Note: the PDK is modified. The flow below ran on ASAP7 with modified .lib files, in which the cells' delays, pin capacitances and power were randomly rescaled. The results are therefore not those of the original ASAP7. The other PDK files (.lef, .gds, wire RC) are unchanged.

File: src/rtl/dec_pkg.sv
// Shared decode definitions: immediate-mode encodings, instruction field positions
// and default widths used by dec_stage_gen and dec_regfile.
package dec_pkg;

    localparam int DEF_XLEN  = 32;
    localparam int DEF_NREG  = 32;
    localparam int DEF_RA_W  = 5;
    localparam int DEF_IMM_W = 16;

    // Register fields are fixed at 5 bits in the instruction word.
    localparam int FIELD_W = 5;
    localparam int RS_LSB  = 21;
    localparam int RT_LSB  = 16;
    localparam int RD_LSB  = 11;

    typedef enum logic [1:0] {
        IMM_SEXT     = 2'b00,
        IMM_ZEXT     = 2'b01,
        IMM_UPPER    = 2'b10,
        IMM_ZEXT_ALT = 2'b11
    } imm_mode_e;

endpackage

File: src/rtl/dec_regfile.sv
// Architectural register file: NREG x XLEN, two async read ports, one sync write port,
// synchronous active-low clear; register 0 and out-of-range addresses read as zero.
module dec_regfile
    import dec_pkg::*;
#(
    parameter int XLEN = DEF_XLEN,
    parameter int NREG = DEF_NREG,
    parameter int RA_W = DEF_RA_W
) (
    input  logic            clk,
    input  logic            rst,
    input  logic            i_we,
    input  logic [RA_W-1:0] i_waddr,
    input  logic [XLEN-1:0] i_wdata,
    input  logic [RA_W-1:0] i_raddr_a,
    input  logic [RA_W-1:0] i_raddr_b,
    output logic [XLEN-1:0] o_rdata_a,
    output logic [XLEN-1:0] o_rdata_b
);

    logic [XLEN-1:0] r_mem [NREG];
    logic            w_we_ok;

    function automatic logic addr_ok(input logic [RA_W-1:0] a);
        return (a != '0) && (int'(a) < NREG);
    endfunction

    assign w_we_ok = i_we && addr_ok(i_waddr);

    // NOTE: the memory is cleared on reset because software relies on all registers
    // reading zero afterwards; a storage array would normally be left unreset.
    // NOTE: non-blocking assignments here keep every register update in the same
    // edge-ordered evaluation, so readers in other blocks see the pre-edge value.
    always_ff @(posedge clk) begin
        if (!rst) begin
            for (int i = 0; i < NREG; i++) begin
                r_mem[i] <= '0;
            end
        end else if (w_we_ok) begin
            r_mem[i_waddr] <= i_wdata;
        end
    end

    assign o_rdata_a = addr_ok(i_raddr_a) ? r_mem[i_raddr_a] : '0;
    assign o_rdata_b = addr_ok(i_raddr_b) ? r_mem[i_raddr_b] : '0;

endmodule

File: src/rtl/dec_stage_gen.sv
// Decode stage: register-file read, immediate extension and a single-entry valid/ready
// output register with stall and flush. Optional write-through bypass: DEC_STAGE_BYPASS_EN.
module dec_stage_gen
    import dec_pkg::*;
#(
    parameter int XLEN  = DEF_XLEN,
    parameter int NREG  = DEF_NREG,
    parameter int RA_W  = DEF_RA_W,
    parameter int IMM_W = DEF_IMM_W
) (
    input  logic            clk,
    input  logic            rst,
    input  logic            in_valid,
    output logic            in_ready,
    input  logic [31:0]     instr,
    input  logic [1:0]      imm_mode,
    input  logic            flush,
    output logic            out_valid,
    input  logic            out_ready,
    output logic [XLEN-1:0] reg_a,
    output logic [XLEN-1:0] reg_b,
    output logic [XLEN-1:0] imm_ext,
    output logic [RA_W-1:0] rd_addr,
    input  logic            wb_en,
    input  logic [RA_W-1:0] wb_addr,
    input  logic [XLEN-1:0] wb_data
);

    logic            r_valid;
    logic [XLEN-1:0] r_reg_a;
    logic [XLEN-1:0] r_reg_b;
    logic [XLEN-1:0] r_imm_ext;
    logic [RA_W-1:0] r_rd_addr;

    logic [RA_W-1:0]  w_rs;
    logic [RA_W-1:0]  w_rt;
    logic [RA_W-1:0]  w_rd;
    logic [IMM_W-1:0] w_imm;
    logic [XLEN-1:0]  w_rf_a;
    logic [XLEN-1:0]  w_rf_b;
    logic [XLEN-1:0]  w_op_a;
    logic [XLEN-1:0]  w_op_b;
    logic [XLEN-1:0]  w_imm_ext;
    logic             w_accept;

    assign w_rs  = RA_W'(instr[RS_LSB +: FIELD_W]);
    assign w_rt  = RA_W'(instr[RT_LSB +: FIELD_W]);
    assign w_rd  = RA_W'(instr[RD_LSB +: FIELD_W]);
    assign w_imm = instr[IMM_W-1:0];

    dec_regfile #(
        .XLEN (XLEN),
        .NREG (NREG),
        .RA_W (RA_W)
    ) u_regfile (
        .clk       (clk),
        .rst       (rst),
        .i_we      (wb_en),
        .i_waddr   (wb_addr),
        .i_wdata   (wb_data),
        .i_raddr_a (w_rs),
        .i_raddr_b (w_rt),
        .o_rdata_a (w_rf_a),
        .o_rdata_b (w_rf_b)
    );

`ifdef DEC_STAGE_BYPASS_EN
    assign w_op_a = (wb_en && wb_addr == w_rs && wb_addr != '0) ? wb_data : w_rf_a;
    assign w_op_b = (wb_en && wb_addr == w_rt && wb_addr != '0) ? wb_data : w_rf_b;
`else
    assign w_op_a = w_rf_a;
    assign w_op_b = w_rf_b;
`endif

    // NOTE: assigning a default before the case keeps this block purely combinational;
    // any path that leaves w_imm_ext unassigned would infer a latch.
    always_comb begin
        w_imm_ext = XLEN'(w_imm);
        case (imm_mode)
            IMM_SEXT:  w_imm_ext = XLEN'($signed(w_imm));
            IMM_UPPER: w_imm_ext = XLEN'(w_imm) << (XLEN - IMM_W);
            default:   w_imm_ext = XLEN'(w_imm);
        endcase
    end

    assign in_ready = !r_valid || out_ready;
    assign w_accept = in_valid && in_ready && !flush;

    always_ff @(posedge clk) begin
        if (!rst) begin
            r_valid   <= 1'b0;
            r_reg_a   <= '0;
            r_reg_b   <= '0;
            r_imm_ext <= '0;
            r_rd_addr <= '0;
        end else begin
            if (flush) begin
                r_valid <= 1'b0;
            end else if (in_ready) begin
                r_valid <= in_valid;
            end
            // Payload only moves on a real accept so a drained bundle stays visible.
            if (w_accept) begin
                r_reg_a   <= w_op_a;
                r_reg_b   <= w_op_b;
                r_imm_ext <= w_imm_ext;
                r_rd_addr <= w_rd;
            end
        end
    end

    assign out_valid = r_valid;
    assign reg_a     = r_reg_a;
    assign reg_b     = r_reg_b;
    assign imm_ext   = r_imm_ext;
    assign rd_addr   = r_rd_addr;

endmodule

File: config.mk
export PLATFORM = asap7
export DESIGN_NAME = dec_stage_gen
export DESIGN_NICKNAME = d
export VERILOG_FILES = /design/src/rtl/dec_pkg.sv /design/src/rtl/dec_regfile.sv /design/src/rtl/dec_stage_gen.sv
export SDC_FILE = /design/constraint.sdc
export NUM_CORES = 2
export LEC_CHECK = 0
export ABC_AREA = 1
export BC_NLDM_LIB_FILES = /design/modified/asap7sc7p5t_AO_RVT_FF_nldm_211120.lib /design/modified/asap7sc7p5t_INVBUF_RVT_FF_nldm_220122.lib /design/modified/asap7sc7p5t_OA_RVT_FF_nldm_211120.lib /design/modified/asap7sc7p5t_SIMPLE_RVT_FF_nldm_211120.lib /design/modified/asap7sc7p5t_SEQ_RVT_FF_nldm_220123.lib
export BUFFER_PORTS_ARGS = -buffer_cell BUFx4_ASAP7_75t_R
export CELL_PAD_IN_SITES_DETAIL_PLACEMENT = 2
export CELL_PAD_IN_SITES_GLOBAL_PLACEMENT = 2
export CORE_UTILIZATION = 29
export CORNER = BC
export CTS_BUF_LIST = BUFx4_ASAP7_75t_R BUFx8_ASAP7_75t_R
export DETAILED_ROUTE_END_ITERATION = 16
export PLACE_DENSITY_LB_ADDON = 0.15
export SLEW_MARGIN = 15
export SYNTH_ARGS = -nofsm -noshare
export SYNTH_HDL_FRONTEND = slang
export SYNTH_SLANG_ARGS = --single-unit
export TNS_END_PERCENT = 30
File: constraint.sdc
# times in ps, capacitances in fF
create_clock -name clk -period 376 [get_ports clk]
set_input_delay 75.2 -clock clk [delete_from_list [all_inputs] [get_ports clk]]
set_output_delay 75.2 -clock clk [all_outputs]
set_load 0.5 [all_outputs]
File: asap7_excerpts/config.mk
# Some lines of asap7/config.mk
# The design's config.mk overrides what is set with ?=.
export DONT_USE_CELLS          = *x1p*_ASAP7* *xp*_ASAP7*
export DONT_USE_CELLS          += SDF* ICG*
export IO_PLACER_H             ?= M4
export IO_PLACER_V             ?= M5
export MIN_ROUTING_LAYER       ?= M2
export MIN_CLK_ROUTING_LAYER   ?= M4
export MAX_ROUTING_LAYER       ?= M7
File: asap7_excerpts/tech.lef
# Some lines of asap7/lef/asap7_tech_1x_201209.lef
LAYER M1
  TYPE ROUTING ;
  DIRECTION VERTICAL ;
  PITCH 0.036 ;
  WIDTH 0.018 ;
END M1
LAYER M2
  TYPE ROUTING ;
  DIRECTION HORIZONTAL ;
  WIDTH 0.018 ;
  PITCH 0.045 0.036 ;
END M2
LAYER M3
  TYPE ROUTING ;
  DIRECTION VERTICAL ;
  PITCH 0.036 ;
  WIDTH 0.018 ;
END M3
LAYER M4
  TYPE ROUTING ;
  DIRECTION HORIZONTAL ;
  PITCH 0.048 ;
  WIDTH 0.024 ;
END M4
LAYER M5
  TYPE ROUTING ;
  DIRECTION VERTICAL ;
  PITCH 0.048 ;
  WIDTH 0.024 ;
END M5
LAYER M6
  TYPE ROUTING ;
  DIRECTION HORIZONTAL ;
  PITCH 0.064 ;
  WIDTH 0.032 ;
END M6
LAYER M7
  TYPE ROUTING ;
  DIRECTION VERTICAL ;
  PITCH 0.064 ;
  WIDTH 0.032 ;
  TYPE ROUTING ;
  DIRECTION VERTICAL ;
END M7
# Some lines of asap7/lef/asap7sc7p5t_28_R_1x_220121a.lef
SITE asap7sc7p5t
  CLASS CORE ;
  SIZE 0.054 BY 0.270 ;
END asap7sc7p5t
File: asap7_excerpts/setRC.tcl
# Some lines of asap7/setRC.tcl
# kohm/um and fF/um, for estimates until the routed wires are extracted.
set_layer_rc -layer M2 -resistance 4.62311E-02 -capacitance 1.84542E-01
set_layer_rc -layer M3 -resistance 3.63251E-02 -capacitance 1.53955E-01
set_layer_rc -layer M4 -resistance 2.03083E-02 -capacitance 1.89434E-01
set_layer_rc -layer M5 -resistance 1.93005E-02 -capacitance 1.71593E-01
set_layer_rc -layer M6 -resistance 1.18619E-02 -capacitance 1.76146E-01
set_layer_rc -layer M7 -resistance 1.25311E-02 -capacitance 1.47030E-01
set_wire_rc -signal -resistance 3.23151E-02 -capacitance 1.73323E-01
set_wire_rc -clock -resistance 5.13971E-02 -capacitance 1.44549E-01
File: asap7_excerpts/modified/cells.lib
/* modified .lib (not the original values) */
/* Excerpt of the modified library that the flow read. Cells: for some kinds of gate, the type with
   the most total area after synthesis. It also covers part of the worst setup path after synthesis.
   Some of that path's arcs have their delay table, with only the index points near the path's slews
   and loads. Where several tables fit an arc's edges, the slowest sets its delay; tables that set
   no delay on this path are left out. Further tables are examples, with their first few index
   points only. Units and nominal conditions, the same in each file, are given once. Everything else
   is left out. */
/* /design/modified/asap7sc7p5t_AO_RVT_FF_nldm_211120.lib (modified) */
library (asap7sc7p5t_AO_RVT_FF_nldm_211120) {
  delay_model : table_lookup;
  capacitive_load_unit (1,ff);
  leakage_power_unit : "1pW";
  time_unit : "1ps";
  voltage_unit : "1V";
  nom_voltage : 0.77;
  lu_table_template (delay_template_7x7_x1) {
    variable_1 : input_net_transition;
    variable_2 : total_output_net_capacitance;
  }
  power_lut_template (power_template_7x7_x1) {
    variable_1 : input_transition_time;
    variable_2 : total_output_net_capacitance;
  }
  cell (AO22x2_ASAP7_75t_R) {
    area : 0.1458;
    pin (Y) {
      direction : output;
      function : "(A1 * A2) + (B1 * B2)";
      timing () {
        related_pin : "A1";
        timing_sense : positive_unate;
        timing_type : combinational;
        when : "(A2 * !B1 * !B2)";
        cell_rise (delay_template_7x7_x1) {
          index_1 ("10, 20, 40");
          index_2 ("1.44, 2.88");
          values ( \
            "13.9454, 15.9653", \
            "15.4453, 17.4634", \
            "17.7975, 19.8501" \
          );
        }
      }
    }
    pin (A1) {
      direction : input;
      capacitance : 0.481071;
    }
    pin (A2) {
      direction : input;
      capacitance : 0.522852;
    }
    pin (B1) {
      direction : input;
      capacitance : 0.51188;
    }
    pin (B2) {
      direction : input;
      capacitance : 0.544963;
    }
  }
  cell (AOI21x1_ASAP7_75t_R) {
    area : 0.11664;
    leakage_power () {
      value : 54.939;
    }
    pin (Y) {
      direction : output;
      function : "(!A1 * !B) + (!A2 * !B)";
      internal_power () {
        related_pin : "B";
        when : "(!A1 * !A2)";
        rise_power (power_template_7x7_x1) {
          index_1 ("5, 10, 20");
          index_2 ("0.36, 0.72, 1.44");
          values ( \
            "0.42224, 0.428457, 0.434918", \
            "0.415134, 0.418583, 0.424667", \
            "0.420653, 0.421886, 0.4241" \
          );
        }
      }
    }
    pin (A1) {
      direction : input;
      capacitance : 1.04142;
    }
    pin (A2) {
      direction : input;
      capacitance : 0.915407;
    }
    pin (B) {
      direction : input;
      capacitance : 1.04296;
    }
  }
}
/* /design/modified/asap7sc7p5t_INVBUF_RVT_FF_nldm_220122.lib (modified) */
library (asap7sc7p5t_INVBUF_RVT_FF_nldm_211120) {
  lu_table_template (delay_template_7x7_x1) {
    variable_1 : input_net_transition;
    variable_2 : total_output_net_capacitance;
  }
  power_lut_template (power_template_7x7_x1) {
    variable_1 : input_transition_time;
    variable_2 : total_output_net_capacitance;
  }
  cell (BUFx2_ASAP7_75t_R) {
    area : 0.0729;
    leakage_power () {
      value : 80.8901;
    }
    pin (Y) {
      direction : output;
      function : "A";
    }
    pin (A) {
      direction : input;
      capacitance : 0.432782;
    }
  }
  cell (BUFx6f_ASAP7_75t_R) {
    area : 0.1458;
    pin (Y) {
      direction : output;
      function : "A";
      timing () {
        related_pin : "A";
        timing_sense : positive_unate;
        timing_type : combinational;
        cell_fall (delay_template_7x7_x1) {
          index_1 ("5, 10, 20, 40");
          index_2 ("2.88, 5.76, 11.52, 23.04");
          values ( \
            "13.9945, 15.9516, 19.2404, 25.0747", \
            "16.0381, 17.9809, 21.294, 27.1165", \
            "19.7287, 21.7016, 24.954, 30.7733", \
            "25.0256, 27.108, 30.5112, 36.456" \
          );
        }
      }
    }
    pin (A) {
      direction : input;
      capacitance : 0.99987;
    }
  }
  cell (INVx1_ASAP7_75t_R) {
    area : 0.04374;
    leakage_power () {
      value : 34.5732;
    }
    pin (Y) {
      direction : output;
      function : "!A";
      internal_power () {
        related_pin : "A";
        rise_power (power_template_7x7_x1) {
          index_1 ("5, 10, 20");
          index_2 ("0.72, 1.44");
          values ( \
            "0.220121, 0.226704", \
            "0.211939, 0.215901", \
            "0.214797, 0.216345" \
          );
        }
      }
    }
    pin (A) {
      direction : input;
      capacitance : 0.50595;
    }
  }
  cell (INVx2_ASAP7_75t_R) {
    area : 0.05832;
    pin (Y) {
      direction : output;
      function : "!A";
      timing () {
        related_pin : "A";
        timing_sense : negative_unate;
        timing_type : combinational;
        cell_rise (delay_template_7x7_x1) {
          index_1 ("5, 10, 20");
          index_2 ("2.88, 5.76");
          values ( \
            "8.6806, 13.5936", \
            "10.8322, 15.6596", \
            "14.3039, 20.1154" \
          );
        }
      }
    }
    pin (A) {
      direction : input;
      capacitance : 0.977133;
    }
  }
  cell (INVx5_ASAP7_75t_R) {
    area : 0.10206;
    pin (Y) {
      direction : output;
      function : "!A";
      timing () {
        related_pin : "A";
        timing_sense : negative_unate;
        timing_type : combinational;
        cell_fall (delay_template_7x7_x1) {
          index_1 ("5, 10");
          index_2 ("2.88, 5.76");
          values ( \
            "5.4563, 7.25518", \
            "6.72182, 9.01416" \
          );
        }
      }
    }
    pin (A) {
      direction : input;
      capacitance : 2.38903;
    }
  }
}
/* /design/modified/asap7sc7p5t_OA_RVT_FF_nldm_211120.lib (modified) */
library (asap7sc7p5t_OA_RVT_FF_nldm_211120) {
  lu_table_template (delay_template_7x7_x1) {
    variable_1 : input_net_transition;
    variable_2 : total_output_net_capacitance;
  }
  cell (OA21x2_ASAP7_75t_R) {
    area : 0.10206;
    pin (Y) {
      direction : output;
      function : "(A1 * B) + (A2 * B)";
      timing () {
        related_pin : "A1";
        timing_sense : positive_unate;
        timing_type : combinational;
        cell_fall (delay_template_7x7_x1) {
          index_1 ("5, 10");
          index_2 ("2.88, 5.76");
          values ( \
            "27.0694, 32.7936", \
            "28.5452, 34.2727" \
          );
        }
      }
    }
    pin (A1) {
      direction : input;
      capacitance : 0.494686;
    }
    pin (A2) {
      direction : input;
      capacitance : 0.518792;
    }
    pin (B) {
      direction : input;
      capacitance : 0.509057;
    }
  }
  cell (OAI21x1_ASAP7_75t_R) {
    area : 0.11664;
    leakage_power () {
      value : 68.6809;
    }
    pin (Y) {
      direction : output;
      function : "(!A1 * !A2) + (!B)";
    }
    pin (A1) {
      direction : input;
      capacitance : 0.991368;
    }
    pin (A2) {
      direction : input;
      capacitance : 0.863136;
    }
    pin (B) {
      direction : input;
      capacitance : 1.10311;
    }
  }
}
/* /design/modified/asap7sc7p5t_SIMPLE_RVT_FF_nldm_211120.lib (modified) */
library (asap7sc7p5t_SIMPLE_RVT_FF_nldm_250407) {
  lu_table_template (delay_template_7x7) {
    variable_1 : input_net_transition;
    variable_2 : total_output_net_capacitance;
  }
  cell (AND2x4_ASAP7_75t_R) {
    area : 0.1458;
    pin (Y) {
      direction : output;
      function : "(A * B)";
      timing () {
        related_pin : "B";
        timing_sense : positive_unate;
        timing_type : combinational;
        cell_rise (delay_template_7x7) {
          index_1 ("10, 20, 40");
          index_2 ("2.88, 5.76");
          values ( \
            "12.405, 14.3987", \
            "14.4676, 16.473", \
            "17.1485, 19.1819" \
          );
        }
      }
    }
    pin (A) {
      direction : input;
      capacitance : 1.20727;
    }
    pin (B) {
      direction : input;
      capacitance : 1.16341;
    }
  }
  cell (AND3x1_ASAP7_75t_R) {
    area : 0.08748;
    cell_leakage_power : 38.0446;
    leakage_power () {
      value : 38.0446;
    }
    pin (Y) {
      direction : output;
      function : "(A * B * C)";
    }
    pin (A) {
      direction : input;
      capacitance : 0.699055;
    }
    pin (B) {
      direction : input;
      capacitance : 0.655318;
    }
    pin (C) {
      direction : input;
      capacitance : 0.690596;
    }
  }
  cell (NAND2x1_ASAP7_75t_R) {
    area : 0.08748;
    cell_leakage_power : 43.0835;
    leakage_power () {
      value : 43.0835;
    }
    pin (Y) {
      direction : output;
      function : "(!A) + (!B)";
      timing () {
        related_pin : "A";
        timing_sense : negative_unate;
        timing_type : combinational;
        cell_rise (delay_template_7x7) {
          index_1 ("5, 10, 20");
          index_2 ("0.72, 1.44");
          values ( \
            "9.38348, 11.8062", \
            "11.3667, 13.8039", \
            "14.8761, 17.776" \
          );
        }
      }
    }
    pin (A) {
      direction : input;
      capacitance : 1.14372;
    }
    pin (B) {
      direction : input;
      capacitance : 1.14538;
    }
  }
  cell (NOR2x1_ASAP7_75t_R) {
    area : 0.08748;
    cell_leakage_power : 25.2301;
    leakage_power () {
      value : 25.2301;
    }
    pin (Y) {
      direction : output;
      function : "(!A * !B)";
      timing () {
        related_pin : "A";
        timing_sense : negative_unate;
        timing_type : combinational;
        cell_rise (delay_template_7x7) {
          index_1 ("5, 10");
          index_2 ("0.72, 1.44");
          values ( \
            "5.62883, 7.19599", \
            "6.63989, 8.25707" \
          );
        }
      }
    }
    pin (A) {
      direction : input;
      capacitance : 0.849763;
    }
    pin (B) {
      direction : input;
      capacitance : 0.861268;
    }
  }
}
/* /design/modified/asap7sc7p5t_SEQ_RVT_FF_nldm_220123.lib (modified) */
library (asap7sc7p5t_SEQ_RVT_FF_nldm_220123) {
  lu_table_template (delay_template_7x7) {
    variable_1 : input_net_transition;
    variable_2 : total_output_net_capacitance;
  }
  power_lut_template (passive_power_template_7x1) {
    variable_1 : input_transition_time;
  }
  cell (DFFHQNx1_ASAP7_75t_R) {
    area : 0.2916;
    leakage_power () {
      value : 149.191;
    }
    pin (QN) {
      direction : output;
      function : "IQN";
      timing () {
        related_pin : "CLK";
        timing_sense : non_unate;
        timing_type : rising_edge;
        cell_rise (delay_template_7x7) {
          index_1 ("5, 10");
          index_2 ("0.72, 1.44");
          values ( \
            "37.1304, 40.7948", \
            "38.8606, 42.4812" \
          );
        }
      }
    }
    pin (CLK) {
      direction : input;
      capacitance : 0.54289;
      internal_power () {
        when : "(!D * !QN)";
        fall_power (passive_power_template_7x1) {
          index_1 ("5, 10");
          values ( \
            "0.664244, 0.658882" \
          );
        }
      }
    }
    pin (D) {
      direction : input;
      capacitance : 0.646204;
    }
    ff (IQN,IQNN) {
      clocked_on : "CLK";
      next_state : "!D";
    }
  }
}
The following results are with the modified .lib, not the original.
The excerpt's cells in the synthesized netlist
{ "synth_cells_by_type": {"columns": ["cell_type", "n", "total_area_um2"], "rows": [
  ["DFFHQNx1", 1094, 319.010],
  ["AOI21x1", 996, 116.173],
  ["INVx1", 1410, 61.673],
  ["BUFx2", 704, 51.322],
  ["NOR2x1", 545, 47.677],
  ["NAND2x1", 477, 41.728],
  ["AO22x2", 180, 26.244],
  ["AND3x1", 130, 11.372],
  ["BUFx6f", 56, 8.165],
  ["INVx2", 132, 7.698],
  ["OAI21x1", 20, 2.333],
  ["OA21x2", 19, 1.939],
  ["AND2x4", 7, 1.021],
  ["INVx5", 1, 0.102],
  ["types not in the excerpt (20)", 2117, 262.207],
  ["all cells", 7888, 958.664]
]} }

Worst setup path after synthesis, arc by arc
Ideal clock, no wire load.
{ "synth_launch": {"path_type": "input to register", "input_arrival_ps": 75.2} }
{ "synth_path_arcs": {"columns": ["cell_type", "arc", "edges", "input_transition_ps", "fanout", "load_fF", "arc_delay_ps"], "rows": [
  ["BUFx6f", "A -> Y", "fall -> fall", 0.0, 6, 4.78, 13.3],
  ["INVx2", "A -> Y", "fall -> rise", 8.9, 4, 3.17, 10.8],
  ["AND2x4", "B -> Y", "rise -> rise", 14.6, 6, 4.48, 14.5],
  ["INVx5", "A -> Y", "rise -> fall", 8.6, 5, 3.87, 7.1],
  ["OA21x2", "A1 -> Y", "fall -> fall", 8.2, 5, 4.52, 31.3],
  ["BUFx6f", "A -> Y", "fall -> fall", 21.7, 10, 9.74, 24.4],
  ["AOI21x1", "A2 -> Y", "fall -> rise", 14.4, 5, 3.70, 13.8],
  ["BUFx6f", "A -> Y", "rise -> rise", 24.5, 10, 4.81, 20.7],
  ["AO22x2", "A1 -> Y", "rise -> rise", 10.4, 1, 0.65, 12.9]
]} }
{ "synth_capture": {"arrival_ps": 223.9, "required_time_ps": 359.6, "slack_ps": 135.6} }

The following results are with the modified .lib, not the original.
==> impl_summary.log <==
[metrics] status: finished, final reports clean
[metrics] data required time at the worst endpoint: 301 ps
[metrics] Worst Hold Launch: wb_data[19]
[metrics] Die Area: 3540 sq um
[metrics] post-synthesis simple-gate area fraction: 12.6%
[metrics] post-synthesis instance area: 959 sq um
[metrics] core region area: 3290 sq um
[metrics] num rows: 212
[metrics] internal power: 6.87 mW
[metrics] Worst R2R Start: out_valid$_SDFFE_PP0P_
[metrics] R2R cell count: 10
[metrics] slowest stage delay, CP: 61 ps
[metrics] clock insertion delay at the later pin of the skew report: 115 ps
[metrics] total nets after synthesis: 7,965
[metrics] first-pass GRT wire length: 53,400 um
[metrics] clock group share of total power: 41.0%
[metrics] Distinct cells, synth: 34
[metrics] Seq pwr share: 41.5%
[metrics] CP Capture Type: output pin
[metrics] Port Buffers: 173
[metrics] final critical-path share of the clock period: 78.5%
[metrics] Final min period: 295 ps
[metrics] weighted congestion at the end of routability-driven global placement: 0.571
[metrics] number of vias in the routed layout: 77,980
[metrics] synthesized-area fraction occupied by ao, oa, aoi and oai cells: 39.8%
[metrics] setup slack at placement: 35.7 ps
[metrics] Worst setup SP type: flop
[metrics] CTS tree: done
[metrics] initial DRC count: 1,041
[metrics] skew final: 7.70 ps
[metrics] initial standard-cell utilization of the core: 29.1%
[metrics] setup repair after global routing missed its margin: no
[metrics] Setup Crit Path Kind: reg2out
[metrics] hold path depth: 4
[metrics] maximum vdd ir drop: 2.29 mV
[metrics] Slowest-stage cell, CP: DFFHQNx1
[metrics] CTS buffer count: 190
[metrics] diode count: 0
[metrics] final count of hold timing violations: 0
[metrics] Tot GR Track Use: 13.1%
[metrics] Mean Syn Cell Area: 0.122 sq um
[metrics] pin count of the biggest net entering global routing: 66
[metrics] post-route antenna net violation count: 0
[metrics] worst min-delay path category: in2reg
[metrics] final-report max-slew violation count: 0
[metrics] Via-to-Cell Ratio: 9.04
[metrics] width of the die: 59.5 um
[metrics] max_slew headroom: 34.8%
[metrics] DP Cell Count: 8,163
[metrics] vias in the first global route: 68,979
[metrics] net total in the final layout: 7,927
[metrics] clock slew at reported path FFs: 13 ps
[metrics] number of synthesized register bits: 1,094
[metrics] adder-cell share of the synthesized area: 0%
[metrics] remaining design rule violation count: 0
[metrics] Fmax: 3.39 GHz
[metrics] Final HPWL DP: 24,300 um
[metrics] final worst-path setup slack: 81.0 ps
[metrics] dominant synthesized flop cell: DFFHQNx1
[metrics] post-synthesis xor/xnor area fraction: 0%
[metrics] Setup-failing EPs final: 0
[metrics] Wirelength per Cell: 4.65 um
[metrics] final-layout fill cell count: 17,994
[metrics] CTS H-tree lvls: 4
[metrics] wire length reported by the detailed router: 40,100 um
[metrics] fraction of layout cells with a size suffix above 1: 16.4%
[metrics] CP startpoint: reg_b[13]$_SDFFE_PN0P_
[metrics] slew at the pin closest to its max-slew limit: 209 ps
[metrics] die height: 59.5 um
[metrics] core utilization of the finished layout: 30.8%
[metrics] first-pass iteration count of the detailed router: 5
[metrics] layout overhead on the synthesized area: 5.71%
[metrics] arrival time of data at the critical path endpoint: 220 ps
[metrics] clock tree sinks: 1,094
[metrics] synthesized netlist cell count: 7,888
[metrics] CTS Root Cell: BUFx8
[metrics] maximum root-to-sink buffer count: 4
[metrics] post-CTS setup buffer count: 0
[metrics] logic gate share of total power: 17.5%
[metrics] # Max-Cap Violations: 0
[metrics] total of warnings raised by yosys: 1
[metrics] fraction of power spent switching nets: 30.4%
[metrics] setup total negative slack: 0 ps
[metrics] proportion of synthesized flip-flops having asynchronous set or reset: 0%
[metrics] number of placed I/O pins: 180
[metrics] P per Cell Area: 9740 nW/um^2
[metrics] CP Cell Sequence: INVx1 -> BUFx4
[metrics] fin cells: 8,622
[metrics] top fanout value on the critical path: 2
[metrics] standby leakage power: 477 nW
[metrics] GRT overflow: 0
[metrics] combinational family with the most area after synthesis: compound AO/OA/AOI/OAI gates
[metrics] power spent charging and discharging nets: 3.00 mW
[metrics] sequential cell area fraction in the yosys report: 33.3%
==> critical path, delay by kind of cell, from the launching register on <==
family                 cells  cell delay [ps]
buffers and inverters      2               40
DFF                        1               61
==> routing by layer <==
metal / part of all wire [%] / track usage (%) / vias up / wire, um
M2: 41 / 30.7 / 47333 / 16600
M6: 0 / 0 / 2 / 0
M1: - / - / 26260 / -
M3: 50 / 28.0 / 3831 / 19900
M5: 1.9 / 1.80 / 2 / 781
M7: 0 / 0 / - / 0
M4: 7.0 / 2.83 / 552 / 2800
==> Yosys cell counts (3+ instances only) <==
library cell  count  area, sq um
NOR3x1           75         12.0
DFFHQNx1       1094          319
AO22x2          180         26.2
INVx1          1410         61.7
AO221x1           4        0.583
AO21x1          723         63.2
INVx3             3        0.219
AND3x1          130         11.4
NOR2x1          545         47.7
AOI221x1        193         39.4
OAI21x1          20         2.33
OA21x2           19         1.94
AND2x4            7         1.02
BUFx2           704         51.3
AO32x1           96         11.2
BUFx3            67         5.86
AOI22x1         307         44.8
AND2x2           65         5.69
AOI21x1         996          116
AO211x2          11         2.57
INVx2           132         7.70
AO22x1          498         65.3
BUFx6f           56         8.16
AOI211x1         45         7.87
NAND2x1         477         41.7
BUFx4            19         1.94
==> cell usage in the layout, fill, tap and decap left out, drive strengths merged, types with 45 or more instances in the layout <==
| cell | synthesis | layout |
|---|---|---|
| INV | 1546 | 1680 |
| NOR2 | 547 | 547 |
| AO22 | 678 | 678 |
| DFFHQN | 1094 | 1094 |
| NAND2 | 477 | 477 |
| NOR3 | 75 | 75 |
| AOI211 | 45 | 45 |
| AOI21 | 996 | 996 |
| AO32 | 96 | 96 |
| AOI221 | 193 | 193 |
| AND2 | 72 | 72 |
| BUF | 849 | 811 |
| AO21 | 723 | 723 |
| AOI22 | 307 | 307 |
| AND3 | 132 | 132 |
==> power groups by stage <==
| stage | logic, mW | registers, mW | clock network, mW |
|---|---|---|---|
| after detailed placement | 1.68 | 4.23 | 0 |
| final | 1.73 | 4.10 | 4.04 |
| after global routing | 1.79 | 4.10 | 4.27 |
| after floorplan | 1.25 | 4.22 | 0 |
| after global placement | 1.68 | 4.23 | 0 |
| after CTS | 1.72 | 4.10 | 4.09 |
==> layout make-up <==
cell class | count | area (sq um) | area share [%]
Inverter | 1546 | 70.2 | 6.92
Sequential cell | 1094 | 319 | 31.5
Clock inverter | 134 | 7.16 | 0.706
Clock buffer | 192 | 33.6 | 3.31
Tap cell | 638 | 18.6 | 1.84
Multi-Input combinational cell | 4399 | 502 | 49.6
Timing Repair Buffer | 619 | 62.4 | 6.16
==> logic make-up (layout without fill, tap and decap cells) <==
| group | after synthesis | count (layout) |
|---|---|---|
| AO/OA/AOI/OAI | 3094 | 3094 |
| buffers and inverters | 2395 | 2491 |
| AND/OR/NAND/NOR | 1305 | 1305 |
| flip-flops | 1094 | 1094 |
==> worst paths after layout <==
kind                                                        endpoint  slack, ps
worst min register to register                reg_a[21]$_SDFFE_PN0P_         46
worst max register to register                 reg_a[1]$_SDFFE_PN0P_         89
worst min-delay path            u_regfile.r_mem[6][19]$_SDFFCE_PN0P_         21
worst max-delay path                                       reg_b[13]         81
==> what timing repair did <==
item                      in CTS  in global routing
gates resized for setup        0                  0
hold endpoints to repair     961                  0
hold buffers                 133                  0
==> stage by stage <==
stage | total power, mW | hold WS, ps | instance area [sq um]
global route | 10.2 | 6.58 | 1010
finish | 9.87 | 20.6 | 1010
detailed placement | 5.91 | 45.2 | 963
CTS | 9.90 | 0.0174 | 1010
global placement | 5.90 | 44.8 | 963
floorplan | 5.47 | 43.5 | 959
==> registers in the layout, indices dropped and copies added (netlist names) <==
register and cells:
u_regfile.r_mem 992, imm_ext 32, reg_a 32, reg_b 32, rd_addr 5, out_valid 1
(Power assumes the default switching activity.)
